===== config.mk =====
export PLATFORM = ihp-sg13g2
export DESIGN_NAME = convolutor_rom_stream_reader
export DESIGN_NICKNAME = d
export VERILOG_FILES = /design/src/rtl/convolutor_pkg.sv /design/src/rtl/convolutor_skid_fifo.sv /design/src/rtl/convolutor_rom_stream_reader.sv
export SDC_FILE = /design/constraint.sdc
export NUM_CORES = 1
export LEC_CHECK = 0
export ABC_AREA = 1
export BUFFER_PORTS_ARGS = -buffer_cell sg13g2_buf_2
export CAP_MARGIN = 40
export CORE_MARGIN = 20
export CORE_UTILIZATION = 57
export DETAILED_ROUTE_END_ITERATION = 6
export PLACE_DENSITY_LB_ADDON = 0.08
export SYNTH_ARGS = -nofsm -noshare
export SYNTH_HDL_FRONTEND = slang
export SYNTH_SLANG_ARGS = --single-unit

===== constraint.sdc =====
create_clock -name clk -period 1.29 [get_ports clk]
set_input_delay 0.0645 -clock clk [delete_from_list [all_inputs] [get_ports clk]]
set_output_delay 0.0645 -clock clk [all_outputs]
set_load 0.005 [all_outputs]

===== src/rtl/convolutor_pkg.sv =====
// Shared types and default geometry for the convolutor ROM and its read-side stream reader.
package convolutor_pkg;

    localparam int ROM_WIDTH = 8;
    localparam int ROM_DEPTH = 32;

    typedef enum logic [1:0] {IDLE, RUN, DRAIN, DONE} rd_state_e;

endpackage


===== src/rtl/convolutor_skid_fifo.sv =====
// Purpose: 2-entry FIFO whose head entry drives the stream outputs directly from registers.
// Latency: a pushed word is visible at the head the cycle after the push.
// Backpressure: head holds while pop is low; push and pop together are accepted at any occupancy.
module convolutor_skid_fifo
    import convolutor_pkg::*;
#(
    parameter int WIDTH = ROM_WIDTH
) (
    input  logic             clk,
    input  logic             rst_n,
    input  logic             push,
    input  logic [WIDTH-1:0] push_dat,
    input  logic             pop,
    output logic [WIDTH-1:0] head_dat,
    output logic             head_vld,
    output logic [1:0]       count
);

    logic [WIDTH-1:0] entry0_q;
    logic [WIDTH-1:0] entry1_q;
    logic [1:0]       count_q;
    logic             pop_eff;

    assign pop_eff  = pop && (count_q != 2'd0);
    assign head_dat = entry0_q;
    assign head_vld = (count_q != 2'd0);
    assign count    = count_q;

    always_ff @(posedge clk or negedge rst_n) begin
        if (!rst_n) begin
            entry0_q <= '0;
            entry1_q <= '0;
            count_q  <= 2'd0;
        end else begin
            case ({push, pop_eff})
                2'b10: begin
                    if (count_q == 2'd0)
                        entry0_q <= push_dat;
                    else if (count_q == 2'd1)
                        entry1_q <= push_dat;
                    if (count_q != 2'd2)
                        count_q <= count_q + 2'd1;
                end
                2'b01: begin
                    entry0_q <= entry1_q;
                    count_q  <= count_q - 2'd1;
                end
                2'b11: begin
                    // occupancy is unchanged; the new word lands behind whatever remains
                    if (count_q == 2'd1) begin
                        entry0_q <= push_dat;
                    end else begin
                        entry0_q <= entry1_q;
                        entry1_q <= push_dat;
                    end
                end
                default: ;
            endcase
        end
    end

endmodule


===== src/rtl/convolutor_rom_stream_reader.sv =====
// Purpose: sweeps LEN ROM addresses from BASE (mod DEPTH) and streams the words out valid/ready.
// Latency: first word valid 3 cycles after an accepted start, then one word per cycle.
// Backpressure: reads throttle so FIFO plus in-flight never exceed 2; data_o holds while stalled.
module convolutor_rom_stream_reader
    import convolutor_pkg::*;
#(
    parameter  int WIDTH = ROM_WIDTH,
    parameter  int DEPTH = ROM_DEPTH,
    localparam int ADDRW = $clog2(DEPTH),
    localparam int LENW  = ADDRW + 1
) (
    input  logic             clk,
    input  logic             rst_n,
    input  logic             start_i,
    input  logic [ADDRW-1:0] base_i,
    input  logic [LENW-1:0]  length_i,
    output logic [ADDRW-1:0] read_address_o,
    input  logic [WIDTH-1:0] read_data_i,
    output logic [WIDTH-1:0] data_o,
    output logic             valid_o,
    input  logic             ready_i,
    output logic             busy_o,
    output logic             done_o
);

    rd_state_e        state_q;
    rd_state_e        state_d;
    logic [LENW-1:0]  len_q;
    logic [LENW-1:0]  issued_q;
    logic [LENW-1:0]  delivered_q;
    logic             inflight_q;
    logic [1:0]       fifo_cnt;
    logic [2:0]       occ;
    logic             issue;
    logic             xfer;
    logic             accept;
    logic [ADDRW-1:0] addr_next;

    assign xfer      = valid_o && ready_i;
    assign accept    = (state_q == IDLE) && start_i;
    assign occ       = {1'b0, fifo_cnt} + {2'b00, inflight_q};
    assign addr_next = (read_address_o == ADDRW'(DEPTH - 1)) ? '0 : read_address_o + ADDRW'(1);

    always_comb begin
        state_d = state_q;
        issue   = 1'b0;
        case (state_q)
            IDLE:  if (start_i) state_d = (length_i == '0) ? DONE : RUN;
            RUN: begin
                // a same-cycle pop frees a slot, which keeps the stream at full rate
                issue = (issued_q != len_q) && (occ < (xfer ? 3'd3 : 3'd2));
                if (issued_q == len_q) state_d = DRAIN;
            end
            DRAIN: if ((fifo_cnt == 2'd0) && !inflight_q && (delivered_q == len_q)) state_d = DONE;
            DONE:  state_d = IDLE;
            default: state_d = IDLE;
        endcase
    end

    always_ff @(posedge clk or negedge rst_n) begin
        if (!rst_n) state_q <= IDLE;
        else        state_q <= state_d;
    end

    always_ff @(posedge clk or negedge rst_n) begin
        if (!rst_n) begin
            read_address_o <= '0;
            len_q          <= '0;
            issued_q       <= '0;
            delivered_q    <= '0;
            inflight_q     <= 1'b0;
        end else begin
            inflight_q <= issue;
            if (accept) begin
                len_q       <= length_i;
                issued_q    <= '0;
                delivered_q <= '0;
                if (length_i != '0) read_address_o <= base_i;
            end else begin
                if (issue) begin
                    read_address_o <= addr_next;
                    issued_q       <= issued_q + LENW'(1);
                end
                if (xfer) delivered_q <= delivered_q + LENW'(1);
            end
        end
    end

    convolutor_skid_fifo #(.WIDTH(WIDTH)) u_fifo (
        .clk      (clk),
        .rst_n    (rst_n),
        .push     (inflight_q),
        .push_dat (read_data_i),
        .pop      (ready_i),
        .head_dat (data_o),
        .head_vld (valid_o),
        .count    (fifo_cnt)
    );

    assign busy_o = (state_q == RUN) || (state_q == DRAIN);
    assign done_o = (state_q == DONE);

endmodule


; Word level (Yosys, flattened, before mapping)
; Index checks and enable logic that the tools add are counted.
[totals]
reg_bits = 44
input_bits = 23
out_inout_bits = 16
word_cells = 81
[op_classes]
addsub = 6
magnitude_cmp = 1
n_eq_ne = 20
muxes = 23
n_reduce_logical = 22
[ops]
columns = operator, n
row1 = 8-bit two-way mux, 4
row2 = 6-bit two-way mux, 4
row3 = 8-bit case mux with 3 select lines, 1
row4 = 5-bit two-way mux, 4
row5 = 8-bit case mux with 2 select lines, 1
row6 = 6-bit by 1-bit adder with 6-bit output (second input constant), 2
row7 = 6-bit == test, 2
row8 = 2-bit inequality test (second input constant), 6
row9 = 2-bit two-way mux, 5
row10 = 2-bit nonzero test, 5
row11 = 2-bit == test (second input constant), 4
row12 = 2-bit case mux with 4 select lines, 1
row13 = 2-bit by 1-bit == test with 1-bit output (second input constant), 3
row14 = 6-bit logical NOT, 1
row15 = 2-bit by 1-bit inequality test with 1-bit output (second input constant), 3
row16 = 6-bit inequality test, 1
row17 = 2-bit AND reduction, 3
row18 = 3-bit AND reduction, 2
row19 = 6-bit nonzero test, 1
row20 = 5-bit by 1-bit adder with 5-bit output (second input constant), 1
row21 = 5-bit == test (second input constant), 1
row22 = 1-bit logical AND, 5
row23 = 2-bit logical NOT, 2
row24 = 2-bit case mux with 2 select lines, 1
row25 = 8 further kinds, 9

; Depth between registers and ports, before layout
; Gate-level depths: netlist of run 1.
[depth]
word_depth = 8
ltp_mapped = 9
depth_no_buf = 9

; Cells and area by module
; From an unflattened synthesis of run 1, not the netlist that was laid out.
[hier_totals]
hier_cells = 368
hier_area_um2 = 5029.4
[by_module_without_submodules]
columns = mod, instances, cells_each, area_each_um2, seq_area_each_um2
row1 = convolutor_rom_stream_reader, 1, 199, 2699.8, 1273.7
row2 = convolutor_skid_fifo, 1, 169, 2329.7, 881.8

; Worst setup path after synthesis of run 1
; Ideal clock, no wire load.
[synth_timing]
path_type = flip-flop to flip-flop
start = register u_fifo.count_q[0], in the netlist u_fifo.count[0]
end = register u_fifo.count_q[0], in the netlist u_fifo.count[0]
setup_ns = 0.127
t_arrival_ns = 0.804
t_required_ns = 1.163
path_slack_ns = 0.359
path_stages_with_launch = 9
n_path_buf = 1
synth_period_minus_slack_ns = 0.931
cell_sequence = dfrbpq_1 inv_4 nand2_2 nand2_2 buf_8 nor2_2 inv_2 o21ai_1 xnor2_1
[synth_between]
elab_chain_cells = 5
word_cells_on_any_way = 12
classes_between = 2 x add/sub / 4 x eq/ne / 2 x mux / 4 x reduce/logical
[synth_lines]
columns = item, line_no
row1 = start: declaration, convolutor_skid_fifo.sv:21  ; logic [1:0] count_q;
row2 = start signal: assignment, convolutor_skid_fifo.sv:42  ; count_q <= count_q + 2'd1;
row3 = start signal: assignment, convolutor_skid_fifo.sv:46  ; count_q <= count_q - 2'd1;
row4 = 2-bit nonzero test (*), n/a
row5 = named net valid_o, convolutor_rom_stream_reader.sv:20  ; output logic valid_o,
row6 = 1-bit logical AND (*), convolutor_skid_fifo.sv:24  ; assign pop_eff = pop && (count_q != 2'd0);
row7 = 2-bit == test or 2-bit by 1-bit == test with 1-bit output (tied branches), convolutor_skid_fifo.sv:35  ; case ({push, pop_eff})
row8 = 2-bit by 1-bit inequality test with 1-bit output (no line) or 2-bit nonzero test (tied branches), n/a
row9 = 2-bit AND reduction (no line), n/a
; Mark *: on every way through the listed nets, which the timed path passes. The rest lies on a longest branch. The select of a mux whose other input is x is not followed.
; A chain may end at the register's enable or synchronous reset.

; Worst setup path after layout of run 1
[layout_timing]
start = register issued_q[0]
end = register read_address_o[2]
[layout_between]
elab_chain_cells = 5
[layout_lines]
columns = item, line_no
row1 = start: declaration, convolutor_rom_stream_reader.sv:29  ; logic [LENW-1:0] issued_q;
row2 = start signal: assignment, convolutor_rom_stream_reader.sv:82  ; issued_q <= issued_q + LENW'(1);
row3 = 6-bit inequality test, convolutor_rom_stream_reader.sv:51  ; issue = (issued_q != len_q) && (occ < (xfer ? 3'd3 : 3'd2));
row4 = 1-bit logical AND, convolutor_rom_stream_reader.sv:51
row5 = 1-bit two-way mux, convolutor_rom_stream_reader.sv:47  ; case (state_q)
row6 = 2-bit nonzero test (no line), n/a
row7 = 2-bit AND reduction (no line), n/a
row8 = end signal: assignment, convolutor_rom_stream_reader.sv:78  ; if (length_i != '0) read_address_o <= base_i;
row9 = end signal: assignment, convolutor_rom_stream_reader.sv:81  ; read_address_o <= addr_next;
row10 = end: declaration, convolutor_rom_stream_reader.sv:17  ; output logic [ADDRW-1:0] read_address_o,
; No other way between the ends.

==> results of run 1 <==
[layout by cell type, fill, tap and decap left out, drive strengths merged]
cell type,netlist,layout
a21o,1,1
a21oi,28,28
a22oi,22,22
and2,1,1
buf,10,74
dfrbpq,44,44
inv,45,49
mux2,3,3
nand2,57,57
nand2b,6,6
nand3,18,18
nand4,1,1
nor2,29,29
nor2b,5,5
nor3,6,6
o21ai,21,21
or2,1,1
xnor2,11,11
xor2,5,5
[flip-flops by register name, summed over array words and instances (netlist names)]
register	cells
u_fifo.entry1_q	8
u_fifo.head_dat	8
u_fifo.count	2
state_q	2
len_q	6
issued_q	6
inflight_q	1
delivered_q	6
read_address_o	5
[through the flow]
step | power [mW] | utilization, %
after floorplan | 4.21 | -
after global placement | 4.72 | 67.6
after detailed placement | 4.78 | 67.6
after CTS | 5.35 | 69.7
after global routing | 5.68 | 69.7
final | 5.32 | 69.7
[tightest hold or removal path: cells and delay by family]
family,cells,cell delay [ps]
AO/OA/AOI/OAI,1,60
buffers and inverters,2,100
[synthesized netlist by cell type (2+ instances only)]
master	number	area share, %
nand2_1	52	8.3
dfrbpq_1	44	47
inv_1	39	4.7
a21oi_1	28	5.6
a22oi_1	22	5.2
nor2_1	21	3.3
o21ai_1	21	4.2
nand3_1	18	3.6
xnor2_1	11	3.5
nor2_2	8	1.9
nand2b_1	6	1.2
nor3_1	6	1.2
nand2_2	5	1.2
xor2_1	5	1.6
buf_2	4	0.80
inv_2	4	0.64
nor2b_1	4	0.80
buf_4	3	0.96
mux2_1	3	1.2
buf_8	2	1.0
inv_4	2	0.48
[final timing paths]
kind	from	end	slack (ps)	depth (start not counted)
setup / recovery	issued_q[0]	read_address_o[2]	120	9
hold / removal	length_i[3]	len_q[3]	20	3
setup reg to reg	issued_q[0]	read_address_o[2]	120	9
hold reg to reg	delivered_q[5]	delivered_q[5]	290	1
max in group asynchronous	rst_n	u_fifo.head_dat[1]	830	3
min in group asynchronous	rst_n	issued_q[4]	40	1
[layout make-up]
type	instances	area, um^2
clock inverters	4	21.8
flip-flops and latches	44	2160
clock buffers	9	131
multi-input cells	215	2000
fillers	359	2240
repair buffers	65	568
inverters	45	263
[routing by layer]
| metal | global-route usage (%) | up-vias | share of wire (%) | wire (um) |
|---|---|---|---|---|
| Metal1 | - | 1194 | - | - |
| Metal2 | 18.3 | 961 | 54 | 4370 |
| Metal3 | 10.7 | 50 | 43 | 3470 |
| Metal4 | 0 | 0 | 3.4 | 273 |
| Metal5 | 0 | - | 0 | 0 |
[power by group through the flow]
stage               clock, mW  sequential, mW  combinational (mW)
floorplan                   0            2.89                1.32
global placement            0            2.95                1.77
detailed placement          0            2.97                1.81
CTS                     0.582            2.94                1.83
global route            0.633            2.99                2.06
finish                  0.569            2.94                1.82
[cell families after synthesis]
kind of cell	Yosys count	synth area share, %
simple gates	124	22.4
compound gates	72	15.3
buf+inv	55	8.72
flops	44	47.3
xor+xnor	16	5.10
mux	3	1.19
==> results.toml, run 1 <==
[timing]
clock.fmax_mhz = 854
rsz0062_at_grt = "no"
hold_slack_ps = 17.3
fin_crit_ps = 1170
setup_viol = 0
fanout_violations = 0
timing_worst_slew_pin_value_ps = 227
finalCritPeriodShare_pct = 90.8
fin_tns_setup_ps = 0
slew-limit-headroom_pct = 90.9
finalHoldViolCount = 0
finClkSkew_ps = 4.98
setup_slack_ps = 119
drv_slew = 0

[clocking]
clk_pin_slew_ps = 50
clockBufferDepth = 2
cts_setup_buffers = 0
insertion_delay_ps = 230
cts_resized = 0
root_buffer = "buf_4"
cts_made_buffers = 9
cts_tree = "built"
clock_sinks = 44
hold_buffers = 0
h-tree-depth = 3

[power_and_ir_drop]
powerDensity_mw_per_mm2 = 1040
irDropWorstVdd_uv = 7870
clkPwrFrac_pct = 10.7
p_int_mw = 3.72
switchingPower_mw = 1.60
swShare_pct = 30.1
cellLeakagePower_nw = 168
p_seq_share_pct = 55.2
combPwrFrac_pct = 34.1

[routing]
wire_per_inst_um = 21.2
drt-total-wl_um = 8110
vias = 2205
first_pass_iters = 4
viasPerCell = 5.77
drc = 0
ant_nets = 0
drt_iter0_drc = 112

[floorplan]
initial_core_util_pct = 61.7
die_height_um = 129
tap-cell-count = 0
die_x_um = 129
core.rowCount = 22
io_pins = 39
core-area_mm2 = 0.00738
dieArea_mm2 = 0.0167

[final_layout]
drive_gt1_share_pct = 18.6
design_area_mm2 = 0.00514
nets = 403
stdcell_count = 382
syn_to_final_growth_pct = 12.9
antennaDiodeCount = 0

[setup_path]
cp.arrival_ps = 1280
path_max_fanout = 6
end_kind = "flip-flop"
cp_slowest_stage_delay_ps = 250
critical_path.cell_chain = "xnor2_1 > nand2_1 > nor2_1 > nand2_2 > nand3_1 > buf_2 > buf_1 > nand3_1 > nand2_1"
critical_path.startpoint_type = "flip-flop"
cp_top_family = "simple AND/OR/NAND/NOR gates"
cp_num_buf_inv = 2
critPathKind = "flip-flop to flip-flop"
cp_slowest_cell = "dfrbpq_1"
cp.required_ps = 1400

[global_route]
grt_max_degree = 9
grt_pass1_wl_um = 13100
grt_overflow = 0
grt_usage_pct = 7.01
grt_pass1_vias = 2225
grt_antenna_before_repair = 0

[synth]
syn-cell-area_mm2 = 0.00456
syn_area_per_cell_um2 = 14.5
ys_seq_area_share_pct = 47.3
synthFlopType = "dfrbpq_1"
synth_warnings = 1
synthDistinctLibCells = 27
ys_seq_elements = 44
syn_nets = 337
synthCells = 314

[hold_path]
min_path_type = "primary input to flip-flop"

[placement]
post-place-cells = 369
place_hpwl_um = 6430
pre_cts_ws_ps = 147
place_congestion = 0.494
place_area_mm2 = 0.00499
port_buffers = 38

[run]
cap_viol_max_count = 0

[run_status]
status = "finished clean"
No activity file was read; power rests on OpenSTA's default activity.
==> run 2, diff against run 1 <==
- BUFFER_PORTS_ARGS: -buffer_cell sg13g2_buf_2 -> default
- CORE_UTILIZATION: 57 -> 62
- DONT_BUFFER_PORTS: default -> 1
==> run 2 against run 1 <==
The run now ends with max-fanout violations unresolved. Clock-buffer cell count unchanged. Sequential power increased by 1%. Register-to-register slack about the same. Combinational power shrank 7%. Critical path depth down 1. Fmax up 1.0%. First-iteration DRC count up 36%. Design area shrank 2.2%. Largest power group unchanged.
==> results.toml, run 2 (same netlist as run 1, synthesis figures left out) <==
[run_status]
status = "finished with violations"
failed_checks = "max-fanout violations"

[timing]
finalCritPeriodShare_pct = 89.9
finalHoldViolCount = 0
slew-limit-headroom_pct = 92.5
rsz0062_at_grt = "no"
clock.fmax_mhz = 863
timing_worst_slew_pin_value_ps = 189
fin_tns_setup_ps = 0
setup_viol = 0
drv_slew = 0
fin_crit_ps = 1160
fanout_violations = 1
finClkSkew_ps = 4.27

[routing]
drc = 0
metal4_length_um = 456
wl_metal3_um = 3460
ant_nets = 0
drt_iter0_drc = 152
wl_metal2_um = 4610
first_pass_iters = 4
drt-total-wl_um = 8530
viasPerCell = 6.27
highest_layer = "Metal4"
vias = 2219
wire_per_inst_um = 24.1

[setup_path]
cp_slowest_stage_delay_ps = 240
r2r_slack_ps = 130
crit_top_cell = "nand3_1"
end_kind = "flip-flop"
rr_startpoint = "u_fifo.count[0]"
critPathKind = "flip-flop to flip-flop"
path_max_fanout = 7
cp_num_buf_inv = 2
r2r-end = "read_address_o[2]"
critical_path.cell_chain = "nand3_1 > o21ai_1 > nor2_2 > nand3_1 > buf_2 > buf_1 > nand3_1 > nand2_1"
cp.arrival_ps = 1270
cp_slowest_cell = "dfrbpq_1"
worstRegToRegCells = 8
cp.required_ps = 1400
critical_path.startpoint_type = "flip-flop"
startpoint = "u_fifo.count[0]"
cp_top_family = "simple AND/OR/NAND/NOR gates"

[final_layout]
design_area_mm2 = 0.00503
nets = 375
antennaDiodeCount = 0
syn_to_final_growth_pct = 10.4
final_util_pct = 74.2
layout_common_cells = "nand2_1, dfrbpq_1, inv_1, a21oi_1, a22oi_1"
drive_gt1_share_pct = 9.60
final_common_cell = "nand2_1"

[clocking]
clk_pin_slew_ps = 40
clock_sinks = 44
insertion_delay_ps = 220
cts_tree = "built"
h-tree-depth = 3
cts_setup_buffers = 0
root_buffer = "buf_4"
cts_made_buffers = 9
clockBufferDepth = 2

[hold_path]
min_path_type = "primary input to flip-flop"
hold_depth = 2
min_to = "u_fifo.head_dat[0]"
min_from = "read_data_i[0]"

[placement]
place_area_mm2 = 0.00459
place_hpwl_um = 6150
port_buffers = 0
place_congestion = 0.498

[floorplan]
core.rowCount = 21
dieArea_mm2 = 0.0158
tap-cell-count = 0
die_x_um = 126
die_height_um = 126
io_pins = 39
initial_core_util_pct = 67.2
core-area_mm2 = 0.00678

[global_route]
grt_overflow = 0
grt_max_degree = 45
grt_usage_pct = 7.62
grt_pass1_wl_um = 13600
grt_antenna_before_repair = 0
grt_pass1_vias = 2123

[run]
cap_viol_max_count = 0

[power_and_ir_drop]
cellLeakagePower_nw = 138
finalPower_mw = 5.24
irDropWorstVdd_uv = 13000
powerDensity_mw_per_mm2 = 1040
==> run 2: cell count changes in the layout (fill, tap and decap cells not counted), sizes merged <==
cell | previous run | this run
buf | 74 | 31
dlygate4sd3 | 0 | 15
==> run 2: per-stage QoR <==
step	instances	hold slack (ps)	setup WS (ps)
final	354	16.6	131
after global routing	354	12.3	5.84
after CTS	352	-63.4	98.5
after detailed placement	325	180	115
after global placement	325	178	187
after floorplan	314	162	359
==> run 2: routing by layer <==
metal	up-vias	global-route usage [%]
Metal1	1141	-
Metal2	990	20.9
Metal3	88	10.7
Metal4	0	0.179
Metal5	-	0
==> run 2: final cells by class <==
class,count,area [um^2]
Sequential cell,44,2160
Multi-Input combinational cell,215,2000
Fill cell,318,1750
Timing Repair Buffer,37,455
Inverter,45,263
Clock buffer,9,131
Clock inverter,4,21.8
==> run 2: how the worst max path moves through the flow <==
stage / slack, ps / cells past startpoint / end
after floorplan: 360 / 8 / u_fifo.count[0]
after global placement: 190 / 9 / u_fifo.head_dat[0]
after detailed placement: 110 / 9 / u_fifo.head_dat[0]
after CTS: 100 / 9 / u_fifo.head_dat[0]
after global routing: 6 / 8 / read_address_o[2]
final: 130 / 8 / read_address_o[2]
==> run 2: where the power goes <==
part           total [mW]  internal, mW  switching [mW]
clock               0.573         0.266           0.307
combinational        1.69         0.727           0.964
sequential           2.98          2.62           0.352
==> run 2: repair_timing <==
action,in CTS,in global routing
endpoints found under the setup margin,0,1
gates resized for setup,0,1
endpoints found under the hold margin,62,45
hold buffers,14,2
==> run 2: worst reg2reg max path, stage delays in order (launching register included) <==
cell      delay, ps
dfrbpq_1        240
nand3_1         140
o21ai_1         100
nor2_2           80
nand3_1          70
buf_2           120
buf_1           140
nand3_1         100
nand2_1          60
==> run 3, diff against run 2 <==
- CORE_UTILIZATION: 62 -> 63
- SYNTH_HIERARCHICAL: default -> 1
==> run 3 against run 2 <==
The run still ends with max-fanout violations unresolved. Largest power group unchanged. Cell count up 16%. Non-clock buffer count up 2. Die area up 5.8%. Design area up 9.9%.
==> results.toml, run 3 <==
[power_and_ir_drop]
powerDensity_mw_per_mm2 = 1030
cellLeakagePower_nw = 147
irDropWorstVdd_uv = 7140
finalPower_mw = 5.70

[final_layout]
layout_common_cells = "nand2_1, dfrbpq_1, nor2_1, inv_1, nand3_1"
syn_to_final_growth_pct = 9.96
final_common_cell = "nand2_1"
multiInputGateArea_mm2 = 0.00250
antennaDiodeCount = 0
drive_gt1_share_pct = 16.0
stdcell_count = 412
regArea_mm2 = 0.00216
fillers = 351
nets = 433

[timing]
finalHoldViolCount = 0
drv_slew = 0
setup_viol = 0
slew-limit-headroom_pct = 89.8
timing_worst_slew_pin_value_ps = 255
clock.fmax_mhz = 821
fin_crit_ps = 1220
finalCritPeriodShare_pct = 94.4
fanout_violations = 1
finClkSkew_ps = 12.1

[run_status]
failed_checks = "max-fanout violations"
status = "finished with violations"

[placement]
post-place-cells = 381
place_hpwl_um = 6480
place_congestion = 0.494
port_buffers = 0

[clocking]
clockBufferDepth = 2
cts_resized = 0
cts_tree = "built"
cts_made_buffers = 9
insertion_delay_ps = 230
clock_sinks = 44
h-tree-depth = 3
root_buffer = "buf_4"
clk_pin_slew_ps = 40

[global_route]
grt_pass1_wl_um = 14100
grt_usage_pct = 7.48
grt_overflow = 0
grt_max_degree = 45
grt_antenna_before_repair = 0
grt_pass1_vias = 2343

[routing]
wl_metal3_um = 4140
vias = 2358
metal4_length_um = 278
viasPerCell = 5.72
drc = 0
drt-total-wl_um = 8620
first_pass_iters = 4
ant_nets = 0
drt_iter0_drc = 138
wire_per_inst_um = 20.9
wl_metal2_um = 4200

[synth]
synth_top_cell_by_area = "dfrbpq_1"
synthTopCellsByCount = "nand2_1, dfrbpq_1, nor2_1, nand3_1, inv_1"
synthCells = 368
syn-cell-area_mm2 = 0.00503
synth_warnings = 4
synthFlopType = "dfrbpq_1"
syn_nets = 391
yosys.cell_count.top_type = "nand2_1"
ys_seq_area_share_pct = 42.9
netlist_top_cells_area = "dfrbpq_1, nand2_1, nand3_1, nor2_1, a21oi_2"
ys_seq_elements = 44
synthDistinctLibCells = 30
syn_area_per_cell_um2 = 13.7
synth_top_area_share_pct = 42.9

[hold_path]
min_path_type = "primary input to flip-flop"

[setup_path]
cp.required_ps = 1400
critPathKind = "flip-flop to flip-flop"
path_max_fanout = 5
critical_path.startpoint_type = "flip-flop"
cp.arrival_ps = 1330
end_kind = "flip-flop"

[run]
cap_viol_max_count = 0

[floorplan]
die_x_um = 129
initial_core_util_pct = 68.1
core-area_mm2 = 0.00738
io_pins = 39
die_height_um = 129
dieArea_mm2 = 0.0167
core.rowCount = 22
tap-cell-count = 0
==> run 3: report_power, final <==
part / switching (mW) / internal, mW
Clock: 0.299 / 0.266
Combinational: 1.26 / 0.901
Sequential: 0.322 / 2.64
Total: 1.88 / 3.81
==> run 3: cell families (layout without fill, tap and decap cells) <==
logic type | count (synthesis) | after routing | share of synthesized area, %
and+or+nand+nor | 218 | 218 | 36.6
buffers and inverters | 50 | 94 | 7.50
AOI/OAI and AO/OA | 47 | 47 | 10.4
DFF | 44 | 44 | 42.9
xor gates and xnor gates | 9 | 9 | 2.60
==> run 3: layer usage <==
layer / GRT usage [%] / part of all wire (%) / vias to the layer above
Metal1: - / - / 1291
Metal2: 17.3 / 49 / 1021
Metal3: 12.8 / 48 / 46
Metal4: 0.314 / 3.2 / 0
Metal5: 0 / 0 / -
==> run 3: per-stage QoR <==
step	setup slack, ps	setup TNS, ps	instance area, um^2	hold WS [ps]	utilization, %
final	72.6	0	5530	37.8	74.9
after global routing	-19.0	-84.1	5530	27.9	74.9
after CTS	22.4	0	5460	-45.6	74.0
after detailed placement	51.8	0	5080	185	68.8
after global placement	111	0	5080	181	68.8
after floorplan	181	0	5030	162	-
==> run 3: critical path, stage by stage (launching register included) <==
cell,delay (ps)
dfrbpq_1,190
nor2_2,70
inv_4,50
nand2_2,50
inv_1,60
nand3_1,70
nand2_1,50
nand3_1,150
buf_1,120
buf_1,80
buf_1,80
o21ai_1,90
nor2_1,50
==> run 3: layout make-up <==
type                       instances  share of cell area (%)
clock buffer                       9                    2.36
clock inverter                     4                   0.394
inverter                          42                    4.95
multi-input combinational        274                    45.1
sequential                        44                    39.0
timing repair buffer              39                    8.17
==> run 3: timing repair <==
item | CTS | global route
endpoints found under the hold margin | 58 | 44
setup buffers | 0 | 3
hold buffers | 14 | 1
setup endpoints to repair | 0 | 8
==> run 3: final timing paths <==
path                                 start  slack [ps]  cells past startpoint            endpoint
max                        u_fifo/count[1]          70                     12         issued_q[2]
min                                start_i          40                      4          state_q[1]
max reg2reg                u_fifo/count[1]          70                     12         issued_q[2]
min reg2reg                    issued_q[2]         310                      2         issued_q[2]
max in group asynchronous            rst_n        1190                      1  u_fifo/head_dat[2]
min in group asynchronous            rst_n          60                      1  u_fifo/entry1_q[3]
